File: config.mk
export PLATFORM = ihp-sg13g2
export DESIGN_NAME = microwave_cook_ctrl
export DESIGN_NICKNAME = d
export VERILOG_FILES = /design/src/rtl/microwave_cook_ctrl.sv
export SDC_FILE = /design/constraint.sdc
export NUM_CORES = 1
export LEC_CHECK = 0
export ABC_CLOCK_PERIOD_IN_PS = 2450
export BUFFER_PORTS_ARGS = -buffer_cell sg13g2_buf_2
export CAP_MARGIN = 20
export CORE_UTILIZATION = 50
export CTS_CLUSTER_SIZE = 6
export DETAILED_ROUTE_END_ITERATION = 16
export PLACE_DENSITY = 0.73
export SKIP_LAST_GASP = 1
export SLEW_MARGIN = 15
export SYNTH_ARGS = -nofsm -noshare
export SYNTH_HDL_FRONTEND = slang
export SYNTH_SLANG_ARGS = --single-unit
File: constraint.sdc
create_clock -name clock -period 2.45 [get_ports clock]
set_input_delay 0.1225 -clock clock [delete_from_list [all_inputs] [get_ports clock]]
set_output_delay 0.1225 -clock clock [all_outputs]
set_load 0.05 [all_outputs]
File: src/rtl/microwave_cook_ctrl.sv
// Microwave oven cook sequencer: keypad entry of M:SS in BCD, 1 s countdown,
// magnetron enable and display blank.
module microwave_cook_ctrl #(
  parameter int TICK_DIV = 100,
  parameter int TICK_W   = 7
) (
  input  logic        clock,
  input  logic        clear,
  input  logic [9:0]  key,
  input  logic        startn,
  input  logic        stopn,
  input  logic        door_closed,
  output logic [3:0]  min_bcd,
  output logic [3:0]  sec_tens_bcd,
  output logic [3:0]  sec_ones_bcd,
  output logic        mag_on,
  output logic        blank,
  output logic        done
);

  // state | meaning
  // IDLE  | no time entered, display blanked, digits 0:00
  // ENTRY | keypad digits being shifted in
  // COOK  | counting down, magnetron on while door closed
  // PAUSE | countdown held by stop or open door
  typedef enum logic [1:0] {IDLE, ENTRY, COOK, PAUSE} state_t;

  state_t            state;
  logic [3:0]        min_d, tens_d, ones_d;
  logic [TICK_W-1:0] presc;
  logic              start_hist, stop_hist, key_hist_idle;

  logic              start_ev, stop_ev, key_ev, key_ok;
  logic [3:0]        key_cnt, key_val;
  logic              time_zero, last_sec, tick;
  logic [3:0]        min_dec, tens_dec, ones_dec;

  assign start_ev = ~startn & start_hist;
  assign stop_ev  = ~stopn & stop_hist;
  assign key_ev   = (key != '0) & key_hist_idle;

  always_comb begin
    key_cnt = '0;
    key_val = '0;
    for (int i = 0; i < 10; i++) begin
      if (key[i]) begin
        key_cnt = key_cnt + 4'd1;
        key_val = 4'(i);
      end
    end
  end

  // Current ones digit moves into the tens position, which cannot exceed 5.
  assign key_ok    = key_ev && (key_cnt == 4'd1) && (ones_d <= 4'd5);
  assign time_zero = (min_d == 4'd0) && (tens_d == 4'd0) && (ones_d == 4'd0);
  assign last_sec  = (min_d == 4'd0) && (tens_d == 4'd0) && (ones_d == 4'd1);
  assign tick      = (presc == TICK_W'(TICK_DIV - 1));

  always_comb begin
    min_dec  = min_d;
    tens_dec = tens_d;
    ones_dec = ones_d - 4'd1;
    if (ones_d == 4'd0) begin
      ones_dec = 4'd9;
      tens_dec = tens_d - 4'd1;
      if (tens_d == 4'd0) begin
        tens_dec = 4'd5;
        min_dec  = min_d - 4'd1;
      end
    end
  end

  always_ff @(posedge clock) begin
    if (clear) begin
      state         <= IDLE;
      min_d         <= '0;
      tens_d        <= '0;
      ones_d        <= '0;
      presc         <= '0;
      done          <= 1'b0;
      start_hist    <= 1'b0;
      stop_hist     <= 1'b0;
      key_hist_idle <= 1'b0;
    end else begin
      start_hist    <= startn;
      stop_hist     <= stopn;
      key_hist_idle <= (key == '0);
      done          <= 1'b0;
      case (state)
        IDLE: begin
          if (key_ok) begin
            min_d  <= tens_d;
            tens_d <= ones_d;
            ones_d <= key_val;
            state  <= ENTRY;
          end
        end
        ENTRY: begin
          if (stop_ev) begin
            min_d  <= '0;
            tens_d <= '0;
            ones_d <= '0;
            state  <= IDLE;
          end else if (start_ev && door_closed && !time_zero) begin
            presc <= '0;
            state <= COOK;
          end else if (key_ok) begin
            min_d  <= tens_d;
            tens_d <= ones_d;
            ones_d <= key_val;
          end
        end
        COOK: begin
          if (stop_ev || !door_closed) begin
            state <= PAUSE;
          end else if (tick) begin
            presc <= '0;
            if (last_sec) begin
              min_d  <= '0;
              tens_d <= '0;
              ones_d <= '0;
              done   <= 1'b1;
              state  <= IDLE;
            end else begin
              min_d  <= min_dec;
              tens_d <= tens_dec;
              ones_d <= ones_dec;
            end
          end else begin
            presc <= presc + TICK_W'(1);
          end
        end
        PAUSE: begin
          // Prescaler is deliberately held so a resumed cook keeps its partial second.
          if (stop_ev) begin
            min_d  <= '0;
            tens_d <= '0;
            ones_d <= '0;
            state  <= IDLE;
          end else if (start_ev && door_closed) begin
            state <= COOK;
          end
        end
        default: state <= IDLE;
      endcase
    end
  end

  assign min_bcd      = min_d;
  assign sec_tens_bcd = tens_d;
  assign sec_ones_bcd = ones_d;
  assign mag_on       = (state == COOK) && door_closed;
  assign blank        = (state == IDLE);

endmodule

=== Word level (Yosys, flattened, before mapping) ===
Cells that the tools add are included.
Widths: inputs -> output; s select.

* Add/sub/neg operators: 13
* Eq/ne operators: 19
* Multiplexer cells: 61
* Bitwise operators: 7
* $lt $le $gt $ge: 1
* Reductions and logical operators: 24

{| class="wikitable"
|+ Operators with widths
! operator !! number
|-
| $mux 4 || 41
|-
| $pmux 4 s4 || 3
|-
| $add 4x1->4 const B || 9
|-
| $mux 7 || 4
|-
| $ne 3x3->1 const B || 7
|-
| $mux 2 || 8
|-
| $pmux 7 s2 || 1
|-
| $logic_not 4->1 || 3
|-
| $sub 4x1->4 const B || 3
|-
| $logic_not 10->1 || 1
|-
| $ne 2x2->1 const B || 5
|-
| $reduce_and 5->1 || 2
|-
| $reduce_bool 10->1 || 1
|-
| $eq 4x1->1 const B || 2
|-
| $logic_and 1x1->1 || 8
|-
| $pmux 2 s4 || 1
|-
| $reduce_and 4->1 || 2
|-
| $add 7x1->7 const B || 1
|-
| $eq 7x7->1 const B || 1
|-
| $reduce_and 6->1 || 1
|-
| $eq 2x2->1 const B || 2
|-
| $le 4x3->1 const B || 1
|-
| $not 1->1 || 4
|-
| $reduce_or 4->1 || 1
|-
| other kinds (8) || 13
|}

* Input bits: 15
* Flip-flop bits (word level): 25
* Word-level logic and storage cells: 134
* Output and inout port bits: 15

=== Longest topological paths before layout ===
Gate-level depths: netlist of run 1.

* Word-level depth: 26
* Depth in mapped cells: 9
* Depth with buffers taken out: 7

=== Worst setup path after synthesis of run 1 ===
OpenSTA, ideal clock, no wires.

* Kind: register to register
* From: reg tens_d[0], in the netlist sec_tens_bcd[0]
* To: reg min_d[1], in the netlist min_bcd[1]
* Setup time: 0.117 ns
* Path slack: 0.722 ns
* Clock period less this slack: 1.728 ns
* Arrival time: 1.611 ns
* Path buffers: 0
* Stages on the path, launching flop included: 8
* Data required time: 2.333 ns
* Cells stage by stage: dfrbpq_1 > nor4_2 > nand3_1 > and4_1 > a221oi_1 > nand4_1 > a221oi_1 > a21o_1

* Cells in the longest elaborated chain, start to end: 7
* Elaborated cells on any way between the ends: 14
* Classes of those cells: eq/ne: 3; mux: 4; reduce/logical: 7

{| class="wikitable"
|+ Ends and longest elaborated chain
! element !! RTL line !! RTL
|-
| start: declaration || 29 || <nowiki>logic [3:0] min_d, tens_d, ones_d;</nowiki>
|-
| start signal: assignment || 93 || <nowiki>tens_d <= ones_d;</nowiki>
|-
| start signal: assignment || 109 || <nowiki>tens_d <= ones_d;</nowiki>
|-
| start signal: assignment || 126 || <nowiki>tens_d <= tens_dec;</nowiki>
|-
| $logic_not 4->1 (*) || 55, 56, 66 ||
|-
| $logic_and 1x1->1 || 55, 56 ||
|-
| $logic_and 1x1->1 (on tied branches) || 56, 55 ||
|-
| $mux 4 / $logic_not 1->1 (equally long branches) || 118, 104 ||
|-
| $mux 4 / $logic_and 1x1->1 (equally long branches) || 116, 104 ||
|-
| $mux 4 / $ne 3x3->1 (equally long branches) || -- ||
|-
| $pmux 4 s4 / $reduce_and 6->1 (equally long branches) || -- ||
|-
| end signal: assignment || 92 || <nowiki>min_d <= tens_d;</nowiki>
|-
| end signal: assignment || 108 || <nowiki>min_d <= tens_d;</nowiki>
|-
| end signal: assignment || 125 || <nowiki>min_d <= min_dec;</nowiki>
|-
| end: declaration || 29 ||
|}

Every way passes the cells marked *; elsewhere a longest branch is shown, timed or not. The select of a mux whose other input is x is not followed.
A chain may end at the register's enable or synchronous reset.

=== Final worst setup path of run 1 ===
* From: reg ones_d[0], in the netlist sec_ones_bcd[0]
* To: reg min_d[3], in the netlist min_bcd[3]

* Cells in the longest elaborated chain, start to end: 6
* Elaborated cells on any way between the ends: 19
* Classes of those cells: order compare: 1; eq/ne: 4; mux: 7; reduce/logical: 7

{| class="wikitable"
|+ Ends and longest elaborated chain
! element !! RTL line !! RTL
|-
| start: declaration || 29 ||
|-
| start signal: assignment || 94 || <nowiki>ones_d <= key_val;</nowiki>
|-
| start signal: assignment || 110 || <nowiki>ones_d <= key_val;</nowiki>
|-
| start signal: assignment || 127 || <nowiki>ones_d <= ones_dec;</nowiki>
|-
| $le 4x3->1, or another cell as far along || 54 || <nowiki>assign key_ok = key_ev && (key_cnt == 4'd1) && (ones_d <= 4'd5);</nowiki>
|-
| $logic_and 1x1->1 (on tied branches) || 54, 55, 56 ||
|-
| $mux 4, or another cell as far along (3 in a row) || -- ||
|-
| $pmux 4 s4 / $reduce_and 6->1 (equally long branches) || -- ||
|}

Parallel ways exist; a longest one is shown, timed or not. The select of a mux whose other input is x is not followed.

==> summary.md, run 1 <==
| Metric | Value |
|---|---|
| Outcome | completed |
| Crit. End Element | flip-flop |
| Yosys reg bits | 25 |
| Leading cell types in the layout, fill and taps excluded | nor2_1 (29), buf_2 (29), o21ai_1 (27) |
| Cell family with most CP delay | simple AND/OR/NAND/NOR gates |
| Slew HR | around 80% |
| Area of the core | 7110 sq um |
| CTS tree | built |
| Setup repair bufs after CTS | 0 |
| Initial cell density of the core | 51.9% |
| Crit-path slowest cell | a221oi_1 |
| Metal2 global-route usage | 18.0% |
| Routing usage on Metal4 | 0% |
| Worst-skew pair later-pin latency | roughly 0.2 ns |
| Clock sink count | 25 |
| Clock skew | 0.00491 ns |
| Final std cells w/o fill | 343 |
| Reg area | 1220 sq um |
| Crit path cell chain | buf_1 -> nor4_2 -> nand3_1 -> and4_1 -> a221oi_1 -> nand4_1 -> a221oi_1 -> a21o_1 |
| Root Buffer | buf_4 |
| Sw Share | between 15 and 20% |
| Dpl hpwl | about 5800 microns |
| Avg WL per Cell | 21.5 microns |
| Die span in y | 121 microns |
| Slowest stage delay, CP | 0.33 ns |
| TAP cells | 0 |
| Pwr dens | 187 nW/um^2 |
| Longest Clk Path Bufs | 2 |
| ANT nets after route | 0 |
| Nets | 357 |
| 1st-iter DRT viols | 93 |
| Setup Viol. Count Final | 0 |
| Initial antenna violation count | 0 |
| Maximum VDD drop | 1.57 mV |
| Most used cell, CP | a221oi_1 |
| Fill cell count | 416 |
| Flop pwr share | 69.9% |
| NetSw | roughly 130 uW |
| DRC violations left | 0 |
| Tmin final | 2.04 ns |
| IO Count | 30 |
| Area of the mapped netlist | roughly 3700 sq um |
| RePlAce Congestion | just over 0.5 |
| Pins over their fanout limit | 0 |
| Worst hold path class | in2reg |
| Largest net degree at the start of global routing | 9 |
| Mean area per synthesized cell | ~13 sq um |
| Clock network fraction of total power | 22.0% |
| Inst Count DP | 335 |
| Buf/Inv on CP | 1 |
| Fin Setup TNS | 0 ns |
| Routed vias/inst | 6.28 |
| CTS clk-pin slew, worst paths | roughly 0.05 ns |
| Area occupied by multi-input gates | 2270 sq um |
| Number of CTS-inserted buffers | 5 |
| GR Metal3 Demand/Resource | between 10% and 20% |
| GR peak layer | Metal2 |
| Total Routed Length | 7370 microns |
| GRT overflow | 0 |
| Layout area overhead | 14.4% |
| Post_cts resized | 0 |
| Hold_ws | 0.0800 ns |
| Synth warn | 1 |
| Critical path class | reg2reg |
| Maximum clock rate | 489 MHz |
| Slew Limit Fails | 0 |
| Antenna Cells | 0 |
| Vias | 2155 |
| Share of layout cells above drive strength 1 | 11.1% |
| P_int | 654 uW |
| Row count | 22 |
| RSZ-0062 raised after global routing | no |
| Vias in the first global route | 2193 |
| Comb power frac | 8.1% |
| Slew @ Worst Pin | roughly 0.5 ns |
| Final period util | a little over four fifths |
| Critical path required time | 2.53 ns |
| Die X | between 100 and 150 microns |
| Drt pass-1 iters | 4 |
| Critical path startpoint category | flip-flop |
| Commonest register cell after synthesis | dfrbpq_1 |
| First-pass GRT wire length | approximately 12000 microns |
| Unique masters post-synth | 31 |
| Die area | about 15000 sq um |
| Seq/Total Area, Yosys | about a third |
| Max_cap viols | 0 |
| Worst-path maximum fanout | 8 |
| Arrival time worst endpoint | 2.13 ns |
| CTS Hold Buffers Added | 0 |
| LEAKAGE | roughly 190 nW |
| Port Buffers | 29 |
| Number of hold violations in the final report | 0 |
| Global Route Usage Sum | about 7.3% |
| H-tree depth | 2 |
| Post-Syn Instances | 280 |
==> sequential cells by signal, summed over array words and instances, names as in the netlist <==
name / cells
state: 2
key_hist_idle: 1
start_hist: 1
sec_tens_bcd: 4
done: 1
min_bcd: 4
stop_hist: 1
sec_ones_bcd: 4
presc: 7
==> metrics by stage <==
| stage | utilization [%] | power [mW] | worst slack [ns] | area (sq um) |
|---|---|---|---|---|
| 2_1_floorplan | - | 0.600 | 0.722 | 3860 |
| 3_3_place_gp | 58.1 | 0.621 | 0.436 | 4130 |
| 3_5_place_dp | 58.1 | 0.622 | 0.429 | 4130 |
| 4_1_cts | 59.4 | 0.795 | 0.410 | 4220 |
| 5_1_grt | 59.4 | 0.817 | 0.209 | 4220 |
| 6_report | 59.4 | 0.789 | 0.407 | 4220 |
==> cells in the mapped netlist (3+ instances only) <==
cell type,instances,area (sq um)
nor2_1,29,210
o21ai_1,27,245
a21oi_1,26,236
dfrbpq_1,25,1220
nand2_1,24,174
inv_1,21,114
a221oi_1,12,174
nor3_1,12,109
a21o_1,10,127
and2_1,10,90.7
nand3_1,9,81.6
nand4_1,9,98.0
xnor2_1,7,102
buf_1,6,43.5
nor4_1,6,65.3
a22oi_1,5,54.2
nand2b_1,5,45.4
nand3b_1,5,63.5
or2_1,5,45.4
and3_1,4,50.8
mux2_1,4,72.6
nor2b_1,3,27.2
nor4_2,3,65.3
or3_1,3,38.1
==> layout make-up <==
type                    count  share of cell area (%)
flip-flops and latches     25                    29.0
clock inverters             3                   0.387
inverters                  21                    2.71
clock buffers               5                    1.72
repair buffers             40                    8.13
multi-input cells         224                    53.7
tie cells                  25                    4.30
==> worst reg2reg max path, stage delays in order, from the launching register on <==
cell	delay, ns
dfrbpq_1	0.19
buf_1	0.15
nor4_2	0.24
nand3_1	0.26
and4_1	0.17
a221oi_1	0.33
nand4_1	0.29
a221oi_1	0.19
a21o_1	0.10
==> layer usage <==
metal | wire (microns) | up-vias
Metal4 | 229 | 0
Metal5 | 0 | -
Metal1 | - | 1130
Metal2 | 3700 | 971
Metal3 | 3440 | 54
==> final timing paths <==
kind / start / end / slack [ns] / depth (start not counted)
min: startn / start_hist / 0.08 / 3
max reg2reg: sec_ones_bcd[0] / min_bcd[3] / 0.41 / 8
min reg2reg: presc[3] / presc[3] / 0.33 / 2
max: sec_ones_bcd[0] / min_bcd[3] / 0.41 / 8
==> power by group through the flow <==
stage / Sequential (mW) / Combinational, mW / Clock, mW
after floorplan: 0.559 / 0.0408 / 0
after global placement: 0.559 / 0.0617 / 0
after detailed placement: 0.559 / 0.0625 / 0
after CTS: 0.551 / 0.0626 / 0.182
after global routing: 0.550 / 0.0713 / 0.195
final: 0.551 / 0.0639 / 0.174
==> kinds of logic (layout without fill, tap and decap cells) <==
group                  after synthesis  in the layout  synth area share (%)
AO/OA/AOI/OAI                       80             80                  22.7
AND/OR/NAND/NOR                    131            131                  33.1
XOR/XNOR                             8              8                  3.15
other                                1             25                 0.197
flip-flops                          25             25                  33.2
multiplexers                         5              5                  2.51
buffers and inverters               30             69                  5.16
No activity file was read; power rests on OpenSTA's default activity.
==> run 2, diff against run 1 <==
- ABC_CLOCK_PERIOD_IN_PS: 2450 -> 2000
- clock period: 2.45 -> 2 ns (I/O delays scaled with it)
==> summary.md, run 2 (synthesized netlist as in run 1, its figures left out) <==
| Metric | Value |
|---|---|
| Inst Count DP | 338 (+0.90%) |
| Number of hold violations in the final report | 0 (unchanged) |
| Hold Crit Depth | 3 (unchanged) |
| 1st-iter DRT viols | 97 (+4.3%) |
| Root Buffer | buf_4 |
| GRT overflow | 0 (unchanged) |
| Vias in the first global route | 2143 (-2.3%) |
| Clock sink count | 25 (unchanged) |
| Final std cells w/o fill | 346 (+0.87%) |
| Total Routed Length | 7710 microns (+4.6%) |
| Die span in y | 121 microns (unchanged) |
| Setup Viol. Count Final | 0 (unchanged) |
| Avg WL per Cell | 22.3 microns (+3.7%) |
| Tmin final | 1.77 ns (-0.272 ns) |
| Area of the core | 7110 sq um (unchanged) |
| TAP cells | 0 (unchanged) |
| Final core utilization | 59.7% (+0.31 points) |
| GR peak layer | Metal2 |
| Routing usage on Metal4 | 0% (unchanged) |
| IO Count | 30 (unchanged) |
| Worst-path maximum fanout | 8 (unchanged) |
| Max_cap viols | 0 (unchanged) |
| Pwr dens | 228 nW/um^2 (+22%) |
| Initial cell density of the core | 51.9% (unchanged) |
| Fill cell count | 421 (+1.2%) |
| Worst setup margin | 0.229 ns (-0.178 ns) |
| Metal2 global-route usage | 19.4% (+1.3 points) |
| RSZ-0062 raised after global routing | no |
| Die X | 121 microns (unchanged) |
| Antenna Cells | 0 (unchanged) |
| Dpl ws | 0.189 ns (-0.240 ns) |
| Max reg flops | 7 (unchanged) |
| Critical path startpoint category | flip-flop |
| Drt pass-1 iters | 4 (unchanged) |
| Fin Setup TNS | 0 ns (unchanged) |
| Worst hold path class | in2reg |
| Layout area overhead | 14.9% |
| Clock skew | 0.00580 ns (+0.000887 ns) |
| Dpl hpwl | 6040 microns (+4.4%) |
| Initial antenna violation count | 0 (unchanged) |
| DRC violations left | 0 (unchanged) |
| Maximum clock rate | 565 MHz (+15%) |
| Pins over their fanout limit | 0 (unchanged) |
| Outcome | completed |
| Post_cts resized | 0 (unchanged) |
| LEAKAGE | 189 nW (-1.7%) |
| Worst-skew pair later-pin latency | 0.20 ns (about the same) |
| CTS clk-pin slew, worst paths | 0.05 ns (about the same) |
| Port Buffers | 29 (unchanged) |
| Critical path class | reg2reg |
| Nets | 360 (+0.84%) |
| Global Route Usage Sum | 7.56% (+0.28 points) |
| Largest net degree at the start of global routing | 9 (unchanged) |
| Maximum VDD drop | 2.85 mV (+81%) |
| Longest Clk Path Bufs | 2 (unchanged) |
| Crit. End Element | flip-flop |
| R2R depth | 7 (-1) |
| Slew HR | 83.3% (+3.5 points) |
| Row count | 22 (unchanged) |
| Tot Pwr | 969 uW (+23%) |
| H-tree depth | 2 (unchanged) |
| ANT nets after route | 0 (unchanged) |
| Number of CTS-inserted buffers | 5 (unchanged) |
| Slew Limit Fails | 0 (unchanged) |
| Final period util | 88.5% (+5.1 points) |
| CTS tree | built |
| Biggest register | presc |
| First-pass GRT wire length | 12700 microns (+2.6%) |
| Critical path required time | 2.08 ns (-0.45 ns) |
| Setup repair bufs after CTS | 0 (unchanged) |
| CTS Hold Buffers Added | 0 (unchanged) |
| Leading cell types in the layout, fill and taps excluded | nor2_1 (29), buf_2 (29), o21ai_1 (27) |
| Slew @ Worst Pin | 0.418 ns (-0.0879 ns) |
| RePlAce Congestion | 0.493 (-2.0%) |
| Share of layout cells above drive strength 1 | 11.0% (-0.096 points) |
| Vias | 2157 (+0.093%) |
| GR Metal3 Demand/Resource | 11.7% (-0.025 points) |
| Arrival time worst endpoint | 1.85 ns (-0.28 ns) |
| Die area | 14600 sq um (unchanged) |
| Routed vias/inst | 6.23 (-0.78%) |
-- run 2: through the flow --
stage,area [sq um],hold WS [ns]
after CTS,4240,0.0597
after global placement,4150,0.268
after detailed placement,4150,0.272
after floorplan,3860,0.190
final,4240,0.0624
after global routing,4240,0.0675
-- run 2: critical path, cell delays in order (launching register included) --
cell      delay, ns
dfrbpq_1       0.26
nor4_2         0.21
nand3_1        0.27
and4_1         0.17
a221oi_1       0.17
nand4_1        0.25
a221oi_1       0.21
a21o_1         0.11
-- run 2: final timing paths --
check | start | end | slack, ns
worst max-delay path | sec_ones_bcd[3] | min_bcd[3] | 0.23
worst min register to register | presc[6] | presc[6] | 0.32
worst max register to register | sec_ones_bcd[3] | min_bcd[3] | 0.23
worst min-delay path | startn | start_hist | 0.06
-- run 2: power by group --
group	switching, mW	internal, mW
sequential	0.000557	0.675
combinational	0.0486	0.0290
clock	0.119	0.0972
-- run 2: final cells by class --
type	count	area [sq um]	area share, %
Multi-Input combinational cell	224	2270	53.5
Sequential cell	25	1220	28.9
Timing Repair Buffer	43	365	8.60
Tie cell	25	181	4.28
Clock inverter	3	16.3	0.385
Inverter	21	114	2.69
Clock buffer	5	72.6	1.71
-- run 2: layer usage --
layer   wire length (microns)  part of all wire (%)  vias to the layer above
Metal5                      0                     0                        -
Metal4                    376                   4.9                        0
Metal3                   3490                    45                       64
Metal2                   3850                    50                      957
Metal1                      -                     -                     1136
==> run 3, diff against run 2 <==
- GPL_TIMING_DRIVEN: not set -> 0
==> summary.md, run 3 (synthesized netlist as in run 1, its figures left out) <==
| Metric | Value |
|---|---|
| Max_cap viols | 0 (unchanged) |
| CTS tree | built |
| Vias in the first global route | 2233 (+4.2%) |
| Clock skew | 0.00872 ns (+0.00292 ns) |
| CTS Hold Buffers Added | 0 (unchanged) |
| Worst R2R Start | sec_ones_bcd[0] |
| Hold_ws | 0.0672 ns (+0.00476 ns) |
| IO Count | 30 (unchanged) |
| Worst-skew pair later-pin latency | 0.20 ns (about the same) |
| Die X | 121 microns (unchanged) |
| Pwr dens | 224 nW/um^2 (-1.9%) |
| Initial antenna violation count | 0 (unchanged) |
| Initial cell density of the core | 51.9% (unchanged) |
| Hold Path End | start_hist |
| Finished layout cell area | 4350 sq um (+2.7%) |
| Routed vias/inst | 6.26 (+0.40%) |
| Row count | 22 (unchanged) |
| RePlAce Congestion | 0.507 (+2.8%) |
| R2R depth | 11 (+4) |
| Area of the core | 7110 sq um (unchanged) |
| Drt pass-1 iters | 4 (unchanged) |
| Longest Clk Path Bufs | 2 (unchanged) |
| Outcome | completed |
| Hold Crit Depth | 3 (unchanged) |
| Biggest register | presc |
| RSZ-0062 raised after global routing | no |
| Max reg flops | 7 (unchanged) |
| Critical path class | reg2reg |
| Pins over their fanout limit | 0 (unchanged) |
| Port Buffers | 29 (unchanged) |
| Final period util | 92.2% (+3.7 points) |
| Nets | 373 (+3.6%) |
| Worst-path maximum fanout | 8 (unchanged) |
| Maximum clock rate | 542 MHz (-4.0%) |
| Number of hold violations in the final report | 0 (unchanged) |
| TAP cells | 0 (unchanged) |
| GRT overflow | 0 (unchanged) |
| Avg WL per Cell | 21.5 microns (-3.5%) |
| Final core utilization | 61.3% (+1.6 points) |
| Arrival time worst endpoint | 1.93 ns (+0.08 ns) |
| CTS clk-pin slew, worst paths | 0.06 ns (about the same) |
| Setup Viol. Count Final | 0 (unchanged) |
| Largest net degree at the start of global routing | 9 (unchanged) |
| FF-to-FF setup slack | 0.16 ns (-0.07 ns) |
| Post_cts resized | 0 (unchanged) |
| 1st-iter DRT viols | 146 (+51%) |
| Dpl ws | -0.166 ns (-0.356 ns) |
| Dpl hpwl | 5920 microns (-2.0%) |
| Number of CTS-inserted buffers | 5 (unchanged) |
| Root Buffer | buf_4 |
| Most common cell after layout, fill and taps aside | buf_2 |
| Hold path start | startn |
| Layout area overhead | 18.0% |
| Maximum VDD drop | 2.93 mV (+2.8%) |
| Global Route Usage Sum | 7.74% (+0.18 points) |
| Vias | 2247 (+4.2%) |
| Worst setup margin | 0.156 ns (-0.0736 ns) |
| Antenna Cells | 0 (unchanged) |
| H-tree depth | 2 (unchanged) |
| Share of layout cells above drive strength 1 | 12.5% (+1.6 points) |
| Leading cell types in the layout, fill and taps excluded | buf_2 (35), nor2_1 (29), o21ai_1 (27) |
| Placed Area | 4200 sq um (+1.1%) |
| Slew Limit Fails | 0 (unchanged) |
| Clock sink count | 25 (unchanged) |
| Tmin final | 1.84 ns (+0.0736 ns) |
| Critical path startpoint category | flip-flop |
| DRC violations left | 0 (unchanged) |
| Slew @ Worst Pin | 0.336 ns (-0.0828 ns) |
| Die area | 14600 sq um (unchanged) |
| Reg-to-reg endpoint | min_bcd[3] |
| Crit. End Element | flip-flop |
| LEAKAGE | 181 nW (-4.7%) |
| First-pass GRT wire length | 13000 microns (+2.9%) |
| Critical path required time | 2.08 ns (about the same) |
| Die span in y | 121 microns (unchanged) |
| Worst hold path class | in2reg |
| Total Routed Length | 7720 microns (about the same) |
| ANT nets after route | 0 (unchanged) |
| Slew HR | 86.6% (+3.3 points) |
==> run 3: repair_timing <==
item,in CTS,in global routing
cloned,0,0
endpoints found under the hold margin,0,0
setup buffers,1,7
pin swaps,0,3
setup endpoints to repair,3,5
==> run 3: worst max-delay path, cell delays in order, from the launching register on <==
cell and delay, ns:
dfrbpq_1 0.20, buf_4 0.09, buf_1 0.15, nor2b_1 0.21
and3_1 0.18, o21ai_1 0.11, a221oi_1 0.18, buf_2 0.12
nand4_1 0.11, buf_2 0.12, a221oi_1 0.15, a21o_1 0.11
==> run 3: final cells by class <==
class	instances	area, sq um
fillers	432	2750
multi-input cells	224	2270
flip-flops and latches	25	1220
repair buffers	47	401
tie cells	25	181
inverters	21	114
plain buffers	9	76.2
clock buffers	5	72.6
clock inverters	3	16.3
==> run 3: per-layer routing <==
metal   wire length [microns]  global-route usage (%)  part of all wire [%]  vias to the layer above
Metal2                   3710                    18.7                    48                     1002
Metal5                      4                       0                 0.052                        -
Metal1                      -                       -                     -                     1168
Metal4                    407                       0                   5.3                        2
Metal3                   3600                    12.9                    47                       75
==> run 3: per-stage QoR <==
stage | TNS (ns) | std cells | power, mW
global route | 0 | 359 | 1.01
floorplan | 0 | 304 | 0.735
finish | 0 | 359 | 0.976
detailed placement | -0.456 | 343 | 0.762
CTS | 0 | 352 | 0.980
global placement | -0.183 | 333 | 0.761
==> run 3: power by group <==
group	internal [mW]	total [mW]	switching [mW]
Combinational	0.0296	0.0794	0.0498
Sequential	0.674	0.675	0.000517
Clock	0.0973	0.221	0.124
==> run 3: worst max path at each step <==
stage / start / end / slack (ns)
after detailed placement: sec_tens_bcd[0] / min_bcd[3] / -0.17
after floorplan: sec_tens_bcd[0] / min_bcd[1] / 0.27
after CTS: sec_tens_bcd[0] / min_bcd[3] / 0.07
after global routing: sec_ones_bcd[0] / min_bcd[2] / 0.03
after global placement: sec_tens_bcd[0] / min_bcd[3] / -0.07
final: sec_ones_bcd[0] / min_bcd[3] / 0.16
